==> config.mk <==
export PLATFORM = asap7
export DESIGN_NAME = echo_emulator
export DESIGN_NICKNAME = d
export VERILOG_FILES = /design/src/rtl/echo_emulator.sv
export SDC_FILE = /design/constraint.sdc
export NUM_CORES = 1
export LEC_CHECK = 0
export BUFFER_PORTS_ARGS = -buffer_cell BUFx2_ASAP7_75t_R
export CORE_MARGIN = 1.2
export CORE_UTILIZATION = 40
export CORNER = BC
export CTS_CLUSTER_DIAMETER = 30
export CTS_CLUSTER_SIZE = 8
export DETAILED_ROUTE_END_ITERATION = 7
export GPL_ROUTABILITY_DRIVEN = 0
export SYNTH_ARGS = -nofsm -noshare
export SYNTH_HDL_FRONTEND = slang
export SYNTH_SLANG_ARGS = --single-unit
==> constraint.sdc <==
# times in ps, capacitances in fF
create_clock -name clk -period 550 [get_ports clk]
set_clock_uncertainty 15 [all_clocks]
set_input_delay 82.5 -clock clk [delete_from_list [all_inputs] [get_ports clk]]
set_output_delay 82.5 -clock clk [all_outputs]
set_load 2 [all_outputs]
==> src/rtl/echo_emulator.sv <==
// HC-SR04 sensor-side stand-in: qualifies a trig pulse, then returns an echo
// whose width is the programmed distance in us. Optional macro ECHO_JITTER_EN.
module echo_emulator #(
  parameter int unsigned CLK_PER_US  = 40,
  parameter int unsigned MIN_TRIG_US = 10,
  parameter int unsigned LATENCY_US  = 250,
  parameter int unsigned MAX_ECHO_US = 38000,
  parameter int unsigned COOLDOWN_US = 100
) (
  input  logic        clk,
  input  logic        reset,
  input  logic        trig,
  input  logic [15:0] dist_us,
  output logic        echo,
  output logic        busy,
  output logic [7:0]  echo_count,
  output logic        short_trig
);
  localparam int unsigned MIN_CYC  = MIN_TRIG_US * CLK_PER_US;
  localparam int unsigned LAT_CYC  = LATENCY_US * CLK_PER_US;
  localparam int unsigned MAXE_CYC = MAX_ECHO_US * CLK_PER_US;
  localparam int unsigned COOL_CYC = COOLDOWN_US * CLK_PER_US;
  localparam int unsigned BIG_A    = (LAT_CYC > COOL_CYC) ? LAT_CYC : COOL_CYC;
  localparam int unsigned BIG      = (MAXE_CYC > BIG_A) ? MAXE_CYC : BIG_A;
  localparam int unsigned CYC_W    = ($clog2(BIG + 1) > 21) ? $clog2(BIG + 1) : 21;
  localparam int unsigned CNT_W    = $clog2(MIN_CYC + 1);

  localparam logic [CNT_W-1:0] MIN_C  = CNT_W'(MIN_CYC);
  localparam logic [CYC_W-1:0] LAT_T  = CYC_W'(LAT_CYC - 1);
  localparam logic [CYC_W-1:0] COOL_T = CYC_W'(COOL_CYC - 1);
  localparam logic [15:0]      MAX_W  = 16'(MAX_ECHO_US);

  typedef enum logic [2:0] {S_IDLE, S_TRIG_HI, S_DELAY, S_ECHO, S_COOL} state_t;

  state_t           state_q;
  logic             trig_m_q, trig_s_q, trig_p_q;
  logic [2:0]       arm_q;
  logic [CNT_W-1:0] wcnt_q;
  logic [CYC_W-1:0] cyc_q;
  logic [15:0]      width_q;
  logic             echo_q, busy_q, short_q;
  logic [7:0]       count_q;

  logic             rise, fall, accept;
  logic [15:0]      w_base, w_sel;
  logic [CYC_W-1:0] echo_cyc;

  // Edges are only trusted once the synchronizer holds real samples, so a trig
  // already high at reset release is not mistaken for a rising edge.
  assign rise     = arm_q[2] & trig_s_q & ~trig_p_q;
  assign fall     = arm_q[2] & ~trig_s_q & trig_p_q;
  assign accept   = (state_q == S_TRIG_HI) && fall && (wcnt_q >= MIN_C);
  assign w_base   = (dist_us != '0 && dist_us <= MAX_W) ? dist_us : MAX_W;
  assign echo_cyc = CYC_W'(width_q) * CYC_W'(CLK_PER_US);

`ifdef ECHO_JITTER_EN
  logic [15:0]        lfsr_q, lfsr_d;
  logic signed [17:0] w_jit;

  assign lfsr_d = {lfsr_q[14:0], lfsr_q[15] ^ lfsr_q[14] ^ lfsr_q[12] ^ lfsr_q[3]};
  assign w_jit  = $signed({2'b00, w_base}) + $signed({{14{lfsr_d[3]}}, lfsr_d[3:0]});

  always_comb begin
    if (w_jit < 18'sd1)                          w_sel = 16'd1;
    else if (w_jit > $signed({2'b00, MAX_W}))    w_sel = MAX_W;
    else                                         w_sel = w_jit[15:0];
  end

  always_ff @(posedge clk or negedge reset) begin
    if (!reset)      lfsr_q <= 16'hACE1;
    else if (accept) lfsr_q <= lfsr_d;
  end
`else
  always_comb w_sel = w_base;
`endif

  always_ff @(posedge clk or negedge reset) begin
    if (!reset) begin
      state_q  <= S_IDLE;
      trig_m_q <= 1'b0;
      trig_s_q <= 1'b0;
      trig_p_q <= 1'b0;
      arm_q    <= '0;
      wcnt_q   <= '0;
      cyc_q    <= '0;
      width_q  <= '0;
      echo_q   <= 1'b0;
      busy_q   <= 1'b0;
      short_q  <= 1'b0;
      count_q  <= '0;
    end else begin
      trig_m_q <= trig;
      trig_s_q <= trig_m_q;
      trig_p_q <= trig_s_q;
      arm_q    <= {arm_q[1:0], 1'b1};
      unique case (state_q)
        S_IDLE: begin
          if (rise) begin
            wcnt_q  <= CNT_W'(1);
            state_q <= S_TRIG_HI;
          end
        end
        S_TRIG_HI: begin
          if (accept) begin
            width_q <= w_sel;
            busy_q  <= 1'b1;
            cyc_q   <= '0;
            state_q <= S_DELAY;
          end else if (fall) begin
            short_q <= 1'b1;
            state_q <= S_IDLE;
          end else if (wcnt_q != '1) begin
            wcnt_q <= wcnt_q + 1'b1;
          end
        end
        S_DELAY: begin
          if (cyc_q == LAT_T) begin
            cyc_q   <= '0;
            echo_q  <= 1'b1;
            state_q <= S_ECHO;
          end else begin
            cyc_q <= cyc_q + 1'b1;
          end
        end
        S_ECHO: begin
          if (cyc_q == echo_cyc - 1'b1) begin
            cyc_q   <= '0;
            echo_q  <= 1'b0;
            count_q <= count_q + 1'b1;
            state_q <= S_COOL;
          end else begin
            cyc_q <= cyc_q + 1'b1;
          end
        end
        S_COOL: begin
          if (cyc_q == COOL_T) begin
            cyc_q   <= '0;
            busy_q  <= 1'b0;
            state_q <= S_IDLE;
          end else begin
            cyc_q <= cyc_q + 1'b1;
          end
        end
        default: state_q <= S_IDLE;
      endcase
    end
  end

  assign echo       = echo_q;
  assign busy       = busy_q;
  assign echo_count = count_q;
  assign short_trig = short_q;

endmodule

**Word-level counts from Yosys, hierarchy flattened**

Cells that the tools add are included.

- RAM bits: 0
- Logic and storage cells: 84
- Register bits: 66
- Output and inout bits: 11
- Bits in read-only memories: 0
- Latch bits: 0
- Bits of input ports: 19
- Memories: 0

- Equal/unequal tests: 17
- Div/mod/pow operators: 0
- Shift operators: 0
- $lt $le $gt $ge: 2
- Multiplexer cells: 24
- Bitwise logic cells: 7
- Reductions and logical operators: 17
- Multiply operators: 1
- Add/subtract/negate cells: 4

Operators with widths:

| kind | count |
|---|---|
| two-way mux 21 bit | 4 |
| one-hot mux 21 bit (4 select lines) | 1 |
| two-way mux 9 bit | 4 |
| adder 21 x 1 -> 21 bit (second input constant) | 1 |
| equality test 21 x 12 -> 1 bit (second input constant) | 1 |
| equality test 21 x 14 -> 1 bit (second input constant) | 1 |
| equality test 21 bit | 1 |
| subtractor 21 x 1 -> 21 bit (second input constant) | 1 |
| multiplier 16 x 3 -> 18 bit (second input constant) | 1 |
| two-way mux 3 bit | 6 |
| one-hot mux 9 bit (2 select lines) | 1 |
| less-or-equal comparator 16 bit (second input constant) | 1 |
| two-way mux 16 bit | 1 |
| nonzero test 16 bit | 1 |
| one-hot mux 3 bit (5 select lines) | 1 |
| inequality test 2 bit (second input constant) | 7 |
| AND reduction 5 bit | 2 |
| adder 9 x 1 -> 9 bit (second input constant) | 1 |
| >= comparator 9 bit (second input constant) | 1 |
| inequality test 9 bit (second input constant) | 1 |
| AND reduction 3 bit | 3 |
| adder 8 x 1 -> 8 bit (second input constant) | 1 |
| equality test 3 x 2 -> 1 bit (second input constant) | 2 |
| AND reduction 2 bit | 3 |
| other kinds (12) | 25 |

**Depth between registers and ports, before layout**

Gate-level depths: netlist (run 1).

- Depth after elaboration: 7
- Mapped depth: 16
- Depth with buffers taken out: 13

**Least setup slack after synthesis (run 1)**

OpenSTA, ideal clock, no wires.

- Path kind: register -> register
- Start: register width_q[5]
- End: register count_q[7], in the netlist echo_count[7]
- Path buffers: 2
- Cell stages (with the launch flop): 16
- Slack: 138.3 ps
- Required time: 519.7 ps
- Library setup time: 15.3 ps
- Arrival time: 381.3 ps
- Period minus slack after synthesis: 411.7 ps
- Path through: DFFASRHQNx1 > BUFx3 > MAJx2 > OR3x1 > AND4x1 > OR4x1 > OAI21x1 > XNOR2x2 > AND4x2 > AOI21x1 > OR5x1 > AO211x2 > OR4x1 > BUFx6f > OR5x1 > XNOR2x1

- Word-level cells in the longest chain between the ends: 4

RTL lines:

| what | line | text |
|---|---|---|
| start, declared | 40 | `logic [15:0] width_q;` |
| start signal, assigned | 105 | `width_q <= w_sel;` |
| multiplier 16 x 3 -> 18 bit | 54 | `assign echo_cyc = CYC_W'(width_q) * CYC_W'(CLK_PER_US);` |
| subtractor 21 x 1 -> 21 bit | 126 | `if (cyc_q == echo_cyc - 1'b1) begin` |
| equality test 21 bit | 126 |  |
| AND reduction 2 bit (no line) | -- |  |
| end signal, assigned | 129 | `count_q <= count_q + 1'b1;` |
| end, declared | 42 | `logic [7:0] count_q;` |

No other way between the ends.
A chain may end at the register's enable or synchronous reset.

**Worst setup path in the final report (run 1)**

- Start: register width_q[5]
- End: register count_q[5], in the netlist echo_count[5]

Same word-level chain as after synthesis.

==> metrics.md, run 1 <==
| Metric | Value |
|---|---|
| CP max FO | 12 |
| Chip width | 16.1 um |
| Syn Std Cell Area | 74.7 um2 |
| Pwr per Cell Area | 4100 mW/mm2 |
| Slew headroom | 0.292 |
| Pleak | approximately 45 nW |
| I/O Pins | 30 |
| Height of the die | around 16 um |
| Clk buf depth | 2 |
| Vias in the first global route | 4751 |
| Critical path arrival | around 470 ps |
| Seq cells post-synth | 66 |
| DRC errors left | 0 |
| HP Class | reg2reg |
| Cells after synthesis | 554 |
| Setup Fix Bufs, Post-CTS | 0 |
| Crit-path max cell delay | about 77 ps |
| Multi-input logic area | ~44 um2 |
| Starting Density | 0.407 |
| TNS Setup | 0 ps |
| CTS tree | built |
| Design Power | 336 uW |
| Fill cells | around 1000 |
| Final WL | between 1000 and 1500 um |
| Worst Max-Slew Pin Slew | ~230 ps |
| Setup crit end kind | flop |
| Setup-failing EPs final | 0 |
| CTS Root Cell | BUFx4 |
| Hold depth | 1 |
| Adder-Cell Fraction of Synth Area | 0.0141 |
| CP max stage cell | DFFASRHQNx1 |
| Maximum clock frequency | approximately 2200 MHz |
| Routed Antenna Nets | 0 |
| GRT Residual Overflow | 0 |
| First-pass GRT wire length | between 2000 and 2500 um |
| Area growth, synth to finish | 9.64% |
| Worst EP required | ~570 ps |
| Port bufs | 29 |
| Htree depth | 3 |
| Sink Count | 66 |
| Clock-pin slew on the worst setup and hold paths | approximately 18 ps |
| Post-synthesis compound-gate area fraction | 0.220 |
| Count of nets after finishing | ~650 |
| Post-CTS Hold Buffers | 0 |
| Diodes inserted | 0 |
| Hold Vio Cnt, Final | 0 |
| Detailed placer's ending HPWL | 1010 um |
| First-pass DRT Iterations | 4 |
| Min Tclk post-route | between 400 and 500 ps |
| Total track usage | 0.0639 |
| Inserted Clock Buffers | 9 |
| Crit Path Category | reg2reg |
| Area share of and/or/nand/nor cells after synthesis | 0.225 |
| Reg area | 25.0 um2 |
| Yosys cell types | 40 |
| Ratio of cells with drive above 1 in the final layout | 0.287 |
| Fin crit share | 0.825 |
| Peak VDD IR | about 1300 uV |
| RSZ-0062 raised after global routing | no |
| DRT iter0 DRCs | roughly 160 |
| Vias | 5150 |
| Critical path startpoint category | flop |
| CP Cell Sequence | XNOR2x1, AO211x2, AO21x2, AO21x2, XOR2x1, OA211x2, AND4x2, AND3x2, OR5x1, AO211x2, OR4x1, OR3x1, XNOR2x2 |
| Largest net degree at the start of global routing | 67 |
| Status | finished clean |
| Reg2Reg Depth | 13 |
| Largest family of logic cells by synthesized area | simple AND/OR/NAND/NOR gates |
| Post_cts resized | 0 |
| Core Rows | 50 |
| Ys Warns | 1 |
| Later-pin clock latency in the skew report | slightly below 50 ps |
| Post-synthesis sequential area ratio | 0.335 |
| Mean Syn Cell Area | approximately 0.13 um2 |
| XOR/XNOR share of the synthesized area | 0.130 |
| Die area | 258 um2 |
| Vias per cell | approximately 7 |
| Drt wl/cell | 1.80 um |
| Core area | between 150 and 200 um2 |
| Fin. max-slew vios | 0 |
| Max-cap violations | 0 |
state kept, by name, indices dropped and copies added, names as in the netlist:
register and flops:
trig_p_q 1, state_q 3, echo_count 8, short_trig 1, trig_m_q 1, width_q 16
busy 1, cyc_q 21, arm_q 3, wcnt_q 9, echo 1, trig_s_q 1
cells in the final DEF (no fill, tap or decap), types with 4 or more instances in the layout:
cell type / synthesis / final
OR5x1: 7 / 7
AOI21x1: 22 / 22
AOI22x1: 7 / 7
OR2x2: 20 / 20
XOR2x2: 13 / 13
OAI21x1: 18 / 18
OA21x2: 24 / 24
AOI211x1: 5 / 5
AO32x1: 19 / 19
TIEHIx1: 1 / 67
AO22x1: 10 / 10
INVx1: 73 / 73
AND2x2: 15 / 15
AO21x1: 18 / 18
AND4x1: 7 / 7
OA211x2: 6 / 6
NAND3x1: 4 / 4
BUFx2: 19 / 29
MAJx2: 8 / 8
AND5x1: 4 / 4
XNOR2x2: 42 / 42
AND3x1: 21 / 21
NAND2x1: 20 / 20
BUFx4: 0 / 9
OR3x1: 38 / 38
OR4x1: 13 / 13
DFFASRHQNx1: 66 / 66
NOR2x1: 25 / 25
XNOR2x1: 4 / 4
cells in the mapped netlist:
| library cell | instances | area (um2) |
|---|---|---|
| AO221x1 | 2 | 0.292 |
| OA211x2 | 6 | 0.700 |
| OA22x2 | 2 | 0.292 |
| AO32x1 | 19 | 2.22 |
| AOI21x1 | 22 | 2.57 |
| AND4x2 | 1 | 0.117 |
| AND5x1 | 4 | 0.467 |
| NOR3x1 | 2 | 0.321 |
| TIEHIx1 | 1 | 0.0437 |
| NOR2x1 | 25 | 2.19 |
| AND3x1 | 21 | 1.84 |
| DFFASRHQNx1 | 66 | 25.0 |
| AO22x1 | 10 | 1.31 |
| XOR2x1 | 1 | 0.175 |
| OR3x2 | 1 | 0.102 |
| AOI22x1 | 7 | 1.02 |
| NAND3x1 | 4 | 0.642 |
| OA21x2 | 24 | 2.45 |
| AO21x1 | 18 | 1.57 |
| AO21x2 | 2 | 0.204 |
| BUFx3 | 4 | 0.350 |
| BUFx6f | 5 | 0.729 |
| BUFx2 | 19 | 1.39 |
| OAI21x1 | 18 | 2.10 |
| XNOR2x2 | 42 | 6.74 |
| OR2x2 | 20 | 1.75 |
| AO211x2 | 3 | 0.700 |
| XNOR2x1 | 4 | 0.700 |
| OR3x1 | 38 | 3.32 |
| OR5x1 | 7 | 0.816 |
| AND3x2 | 1 | 0.102 |
| OAI22x1 | 1 | 0.146 |
| AND2x2 | 15 | 1.31 |
| AOI211x1 | 5 | 0.875 |
| INVx1 | 73 | 3.19 |
| NAND2x1 | 20 | 1.75 |
| OR4x1 | 13 | 1.33 |
| XOR2x2 | 13 | 2.08 |
| MAJx2 | 8 | 1.05 |
| AND4x1 | 7 | 0.714 |
layer usage:
metal	wire length (um)	up-vias	global-route usage	part of all wire
M1	-	2011	-	-
M2	554	2936	0.146	0.42
M3	661	187	0.132	0.50
M4	85	16	0.0156	0.064
M5	24	0	0.0169	0.018
M6	0	0	0	0
M7	0	-	0	0
through the flow:
stage               instance area [um2]  worst slack, ps  hold WS [ps]  std cells   util
floorplan                          77.6              138          15.8        620      -
global route                       81.9             86.8          13.8        737  0.446
finish                             81.9             96.2          15.3        737  0.446
detailed placement                 80.1              102          16.4        721  0.436
CTS                                81.9             98.5          15.1        737  0.446
global placement                   80.1              106          16.1        721  0.436
kinds of logic (layout without fill, tap and decap cells):
| logic type | count (synthesis) | after routing |
|---|---|---|
| xor+xnor | 60 | 60 |
| fa+ha+maj | 8 | 8 |
| other cells | 1 | 67 |
| buf+inv | 101 | 118 |
| compound gates | 139 | 139 |
| flops | 66 | 66 |
| simple gates | 179 | 179 |
critical path, delay by kind of cell (launching register included):
kind | cells | cell delay (ps)
AOI/OAI and AO/OA | 5 | 125
xor gates and xnor gates | 3 | 71
DFF | 1 | 77
and+or+nand+nor | 5 | 148
cell type report:
class / instances / area share
clock buffers: 9 / 0.0112
clock inverters: 7 / 0.0101
inverters: 73 / 0.0390
multi-input cells: 386 / 0.537
flip-flops and latches: 66 / 0.306
well taps: 100 / 0.0356
tie cells: 67 / 0.0358
repair buffers: 29 / 0.0258
worst paths after layout:
| path | startpoint | endpoint | slack, ps |
|---|---|---|---|
| min reg2reg | trig_m_q | trig_s_q | 15 |
| max reg2reg | width_q[5] | echo_count[5] | 96 |
| min | trig_m_q | trig_s_q | 15 |
| max | width_q[5] | echo_count[5] | 96 |
| min in group asynchronous | reset | echo_count[1] | 63 |
| max in group asynchronous | reset | cyc_q[9] | 410 |
power breakdown:
| part | leakage (nW) | switching [mW] | internal (mW) | total, mW |
|---|---|---|---|---|
| Clock | 1.15 | 0.0772 | 0.0477 | 0.125 |
| Sequential | 6.96 | 0.0135 | 0.126 | 0.139 |
| Combinational | 37.2 | 0.0405 | 0.0307 | 0.0713 |
(Power assumes the default switching activity.)
==> inputs of run 2 (changes only) <==
Settings changed: ABC_AREA from default to 1.
Clock period 550 ps to 425 ps, I/O delays scaled along.
==> metrics.md, run 2 <==
| Metric | Value |
|---|---|
| Status | finished clean |
| Predominant post-synthesis flop cell | DFFASRHQNx1 |
| Setup crit end kind | flop |
| Core Rows | 53 (+6.0%) |
| Yosys cell types | 32 (-20%) |
| Ys Warns | 1 (unchanged) |
| DRC errors left | 0 (unchanged) |
| Routed Antenna Nets | 0 (unchanged) |
| Syn Std Cell Area | 85.4 um2 (+14%) |
| Fin crit share | 0.960 (+0.135) |
| Largest net degree at the start of global routing | 67 (unchanged) |
| Maximum clock frequency | 2450 MHz (+11%) |
| Crit Path Category | reg2reg |
| Mean Syn Cell Area | 0.127 um2 (-5.9%) |
| Height of the die | 17.0 um (+5.9%) |
| Clock share of power | 0.409 (+0.037) |
| GRT Residual Overflow | 0 (unchanged) |
| Max-cap violations | 0 (unchanged) |
| Hold Vio Cnt, Final | 0 (unchanged) |
| CP Cell Sequence | NOR2x1, NAND2x1, AOI21x1, INVx1, OAI21x1, XOR2x2, NAND2x2, XOR2x2, XOR2x2, NAND2x1, NOR2x1, INVx2, NOR3x1, NAND2x2, NOR2x2, BUFx3, NOR2x1, AO21x2 |
| Most frequent cells in the layout | INVx1 (122), NOR2x1 (75), XOR2x2 (69) |
| Placed Cells | 868 (+20%) |
| CP max stage cell | DFFASRHQNx1 |
| Max reg flops | 21 (unchanged) |
| Combinational share of power | 0.214 (+0.002) |
| Slew headroom | 0.280 (-0.0121) |
| RSZ-0062 raised after global routing | no |
| Peak VDD IR | 1970 uV (+53%) |
| Fill cells | 1074 (+10%) |
| First-pass DRT Iterations | 3 (-1) |
| Critical path arrival | 428 ps (-45 ps) |
| Fraction of registers with async set/reset | 1.00 (unchanged) |
| Worst hold slack | 8.86 ps (-6.46 ps) |
| CTS tree | built |
| Final WS setup | 16.9 ps (-79.3 ps) |
| Vias | 5464 (+6.1%) |
| Htree depth | 3 (unchanged) |
| Total track usage | 0.0625 (-0.00144) |
| Sink Count | 66 (unchanged) |
| Synth top area share | 0.293 (-0.0421) |
| Worst EP required | 445 ps (-124 ps) |
| Drt wl/cell | 1.59 um (-11%) |
| Clk buf depth | 2 (unchanged) |
| Most frequent cell after synthesis | INVx1 |
| Cells after synthesis | 673 (+21%) |
| Detailed placer's ending HPWL | 1150 um (+14%) |
| Multi-input logic area | 53.3 um2 (+21%) |
| Top reg by flops | cyc_q |
| Later-pin clock latency in the skew report | 48 ps (about the same) |
| Port bufs | 29 (unchanged) |
| Chip width | 17.0 um (+5.9%) |
| Fin. max-slew vios | 0 (unchanged) |
| Area growth, synth to finish | 11.5% |
| Min Tclk post-route | 408 ps (-45.7 ps) |
| CTS Root Cell | BUFx4 |
| Core area | 208 um2 (+13%) |
| Count of nets after finishing | 799 (+23%) |
| CP max FO | 10 (-2) |
| Diodes inserted | 0 (unchanged) |
| HP Class | in2reg |
| Synth top area cells | DFFASRHQNx1 (29%), XOR2x2 (13%), NOR2x1 (7.7%), INVx1 (6.2%), NAND2x1 (6.0%) |
| Biggest regs | cyc_q: 21 flops, width_q: 16 flops, wcnt_q: 9 flops |
| Pleak | 55.4 nW (+22%) |
| Setup Slack @ Placement | 13.9 ps (-87.8 ps) |
| Worst Max-Slew Pin Slew | 230 ps (+3.88 ps) |
| Clock-pin slew on the worst setup and hold paths | 19 ps (about the same) |
| I/O Pins | 30 (unchanged) |
| Final WL | 1420 um (+7.0%) |
| Starting Density | 0.411 (+0.00438) |
| Critical path startpoint category | flop |
| Inserted Clock Buffers | 9 (unchanged) |
| First-pass GRT wire length | 2360 um (+5.8%) |
| Power Internal | 264 uW (+29%) |
| Post-synth top cells | INVx1 (122), NOR2x1 (75), XOR2x2 (69) |
| Cell taking the most area after synthesis | DFFASRHQNx1 |
| Vias in the first global route | 5370 (+13%) |
| Ratio of cells with drive above 1 in the final layout | 0.259 (-0.0287) |
| Seq cells post-synth | 66 (unchanged) |
| Setup-failing EPs final | 0 (unchanged) |
| TNS Setup | 0 ps (unchanged) |
| Post-synthesis sequential area ratio | 0.293 (-0.0421) |
| Switching share of total power | 0.380 (-0.0111) |
| Most common cell after layout, fill and taps aside | INVx1 |
| Design Area, Final | 95.3 um2 (+16%) |
| Reg area | 25.0 um2 (unchanged) |
| Die area | 289 um2 (+12%) |
| Placement Cell Area | 93.0 um2 (+16%) |
| Crit-path max cell delay | 62 ps (-15 ps) |
| Vias per cell | 6.13 (-12%) |
| Sw Pwr | 162 uW (+23%) |
| Reg power frac | 0.377 (-0.038) |
| DRT iter0 DRCs | 55 (-65%) |
| Finished Layout Cells | 891 (+21%) |
| Pwr per Cell Area | 4470 mW/mm2 (+9.0%) |
| Post_cts resized | 0 (unchanged) |
-- run 2: final cells by class --
cell class              count  area share
well taps                 106      0.0325
clock inverters             5     0.00459
clock buffers              11      0.0129
inverters                 125      0.0579
flip-flops and latches     66       0.263
multi-input cells         465       0.560
tie cells                  67      0.0308
repair buffers             46      0.0389
-- run 2: through the flow --
stage	total power [mW]	util
after global routing	0.443	0.458
after detailed placement	0.255	0.447
after floorplan	0.239	-
after CTS	0.430	0.456
after global placement	0.253	0.447
final	0.426	0.458
-- run 2: what timing repair did --
action	in CTS	in global routing
endpoints found under the hold margin	1	0
endpoints found under the setup margin	0	3
setup buffers	0	6
hold buffers	1	0
-- run 2: routing by layer --
metal / up-vias / global-route usage / wire, um
M7: - / 0 / 0
M6: 0 / 0 / 0
M5: 0 / 0.0162 / 20
M4: 17 / 0.0159 / 76
M3: 147 / 0.134 / 739
M2: 3028 / 0.136 / 582
M1: 2272 / - / -
-- run 2: kinds of logic after synthesis --
| kind of cell | after synthesis | share of synthesized area |
|---|---|---|
| and+or+nand+nor | 239 | 0.275 |
| buffers and inverters | 141 | 0.0821 |
| AOI/OAI and AO/OA | 135 | 0.177 |
| xor gates and xnor gates | 91 | 0.172 |
| DFF | 66 | 0.293 |
| other | 1 | 0.000512 |
-- run 2: path summary, 6_finish.rpt --
path,start,endpoint,slack [ps],cells after the start
setup reg to reg,width_q[4],echo_count[7],17,18
max in group asynchronous,reset,width_q[0],306,1
setup / recovery,width_q[4],echo_count[7],17,18
hold / removal,trig,trig_m_q,9,2
hold reg to reg,arm_q[1],arm_q[2],14,1
min in group asynchronous,reset,echo_count[5],45,1
-- run 2: power by group through the flow --
stage / combinational [mW] / sequential, mW / clock [mW]
6_report: 0.0909 / 0.161 / 0.174
2_1_floorplan: 0.0753 / 0.164 / 0
5_1_grt: 0.0962 / 0.161 / 0.185
3_5_place_dp: 0.0904 / 0.165 / 0
3_3_place_gp: 0.0888 / 0.164 / 0
4_1_cts: 0.0908 / 0.161 / 0.178
-- run 2: worst max-delay path: cells and delay by family, from the launching register on --
kind | cells | cell delay, ps
compound gates | 3 | 45
xor+xnor | 3 | 76
buf+inv | 3 | 45
flops | 1 | 62
simple gates | 9 | 147
==> inputs of run 3 (changes only) <==
Settings changed: REMOVE_ABC_BUFFERS from default to 1.
==> metrics.md, run 3 (synthesized netlist as in run 2, its figures left out) <==
| Metric | Value |
|---|---|
| Crit path from | width_q[4] |
| Worst hold slack | 9.08 ps (+0.221 ps) |
| Die area | 289 um2 (unchanged) |
| Final WS setup | 14.3 ps (-2.65 ps) |
| Placement Cell Area | 92.8 um2 (-0.16%) |
| Critical path's top delay family | simple AND/OR/NAND/NOR gates |
| Sink Count | 66 (unchanged) |
| CP Capture Point | echo_count[6] |
| CP max stage cell | DFFASRHQNx1 |
| CP Cell Sequence | NOR2x1, NAND2x1, AOI21x1, INVx1, OAI21x1, XOR2x2, NAND2x2, XOR2x2, XOR2x2, NAND2x1, NOR2x1, INVx2, NOR3x1, NAND2x2, NOR2x2, NAND2x1, XOR2x2 |
| Inserted Clock Buffers | 9 (unchanged) |
| Top reg by flops | cyc_q |
| M4 wire length | 71 um (-6.6%) |
| Drt wl/cell | 1.58 um (-0.95%) |
| Slew headroom | 0.310 (+0.0295) |
| M2 wire length | 583 um (+0.17%) |
| Core area | 208 um2 (unchanged) |
| Clk buf depth | 2 (unchanged) |
| Height of the die | 17.0 um (unchanged) |
| Clock-pin slew on the worst setup and hold paths | 19 ps (about the same) |
| Biggest regs | cyc_q: 21 flops, width_q: 16 flops, wcnt_q: 9 flops |
| Min Tclk post-route | 411 ps (+2.65 ps) |
| Crit-path max cell delay | 62 ps (about the same) |
| Crit. path cell count | 17 (-1) |
| Design Area, Final | 94.8 um2 (-0.44%) |
| First-pass GRT wire length | 2390 um (+1.3%) |
| Detailed placer's ending HPWL | 1140 um (-1.0%) |
| Reg-to-reg critical path startpoint | width_q[4] |
| Setup slack, reg-to-reg | 14 ps (-3 ps) |
| RSZ-0062 raised after global routing | no |
| Area growth, synth to finish | 11.0% |
| Htree depth | 3 (unchanged) |
| HP Class | in2reg |
| DRC errors left | 0 (unchanged) |
| First-pass DRT Iterations | 4 (+1) |
| Core Rows | 53 (unchanged) |
| Most frequent cells in the layout | INVx1 (122), NOR2x1 (75), XOR2x2 (69) |
| Vias | 5434 (-0.55%) |
| Total track usage | 0.0629 (+0.000388) |
| CTS tree | built |
| Port bufs | 29 (unchanged) |
| Pleak | 54.7 nW (-1.1%) |
| Worst Max-Slew Pin Slew | 221 ps (-9.44 ps) |
| Worst Path Buf+Inv | 2 (-1) |
| Crit Path Category | reg2reg |
| CP max FO | 10 (unchanged) |
| Hold depth | 2 (unchanged) |
| Pwr per Cell Area | 4550 mW/mm2 (+1.9%) |
| CTS Root Cell | BUFx4 |
| Final WL | 1400 um (-1.6%) |
| Hold Vio Cnt, Final | 0 (unchanged) |
| Fin. max-slew vios | 0 (unchanged) |
| Maximum clock frequency | 2430 MHz (-0.64%) |
| Reg2Reg Depth | 17 (-1) |
| Ratio of cells with drive above 1 in the final layout | 0.253 (-0.00571) |
| Worst EP required | 446 ps (about the same) |
| Max-cap violations | 0 (unchanged) |
| Chip width | 17.0 um (unchanged) |
| Diodes inserted | 0 (unchanged) |
| Largest net degree at the start of global routing | 67 (unchanged) |
| GRT Residual Overflow | 0 (unchanged) |
| Setup crit end kind | flop |
| CP most frequent cell | XOR2x2 |
| I/O Pins | 30 (unchanged) |
| Peak VDD IR | 2250 uV (+14%) |
| Vias per cell | 6.14 (+0.13%) |
| Routed Antenna Nets | 0 (unchanged) |
| Starting Density | 0.411 (unchanged) |
| Critical path startpoint category | flop |
| Reg2reg end | echo_count[6] |
| Max reg flops | 21 (unchanged) |
| Setup-failing EPs final | 0 (unchanged) |
| Later-pin clock latency in the skew report | 49 ps (about the same) |
| Fin crit share | 0.966 (+0.00623) |
| Status | finished clean |
| Count of nets after finishing | 793 (-0.75%) |
| WL M3 | 722 um (-2.3%) |
| Vias in the first global route | 5354 (-0.30%) |
| DRT iter0 DRCs | 84 (+53%) |
| Critical path arrival | 432 ps (+4 ps) |
| Setup Slack @ Placement | 13.3 ps (-0.618 ps) |
| Most common cell after layout, fill and taps aside | INVx1 |
[run 3: cell count changes in the layout (fill, tap and decap cells not counted), sizes merged]
cell	change
BUF	-6
[run 3: stage by stage]
step,util,setup TNS (ps),cells,power [mW]
global placement,0.447,0,867,0.253
floorplan,-,-2.70,723,0.237
CTS,0.455,0,884,0.436
finish,0.456,0,885,0.432
global route,0.456,0,885,0.450
detailed placement,0.447,0,867,0.255
[run 3: repair_timing]
item                                    in CTS  in global routing
hold endpoints to repair                     1                  0
hold buffers                                 1                  0
setup buffers                                0                  1
resized for setup                            0                  0
endpoints found under the setup margin       0                  4
[run 3: how the worst min path moves through the flow]
stage / startpoint / end / slack (ps)
after floorplan: arm_q[0] / arm_q[1] / 16
after global placement: arm_q[0] / arm_q[1] / 16
after detailed placement: arm_q[0] / arm_q[1] / 16
after CTS: trig / trig_m_q / 8
after global routing: trig / trig_m_q / 6
final: trig / trig_m_q / 9
[run 3: per-layer routing]
layer	vias to the layer above	part of all wire	global-route usage
M2	3025	0.42	0.137
M5	0	0.014	0.0145
M3	136	0.52	0.135
M7	-	0	0
M1	2260	-	-
M4	13	0.051	0.0177
M6	0	0	0
[run 3: layout make-up]
| class | instances | area [um2] |
|---|---|---|
| clock inverters | 5 | 0.437 |
| well taps | 106 | 3.09 |
| multi-input cells | 465 | 53.3 |
| fillers | 1086 | 113 |
| clock buffers | 11 | 1.33 |
| inverters | 125 | 5.51 |
| tie cells | 67 | 2.93 |
| repair buffers | 40 | 3.18 |
| flip-flops and latches | 66 | 25.0 |
[run 3: power breakdown]
part | internal, mW | switching, mW | leakage [nW] | total, mW
registers | 0.153 | 0.00772 | 6.78 | 0.160
logic | 0.0346 | 0.0560 | 46.6 | 0.0906
clock network | 0.0844 | 0.0964 | 1.39 | 0.181
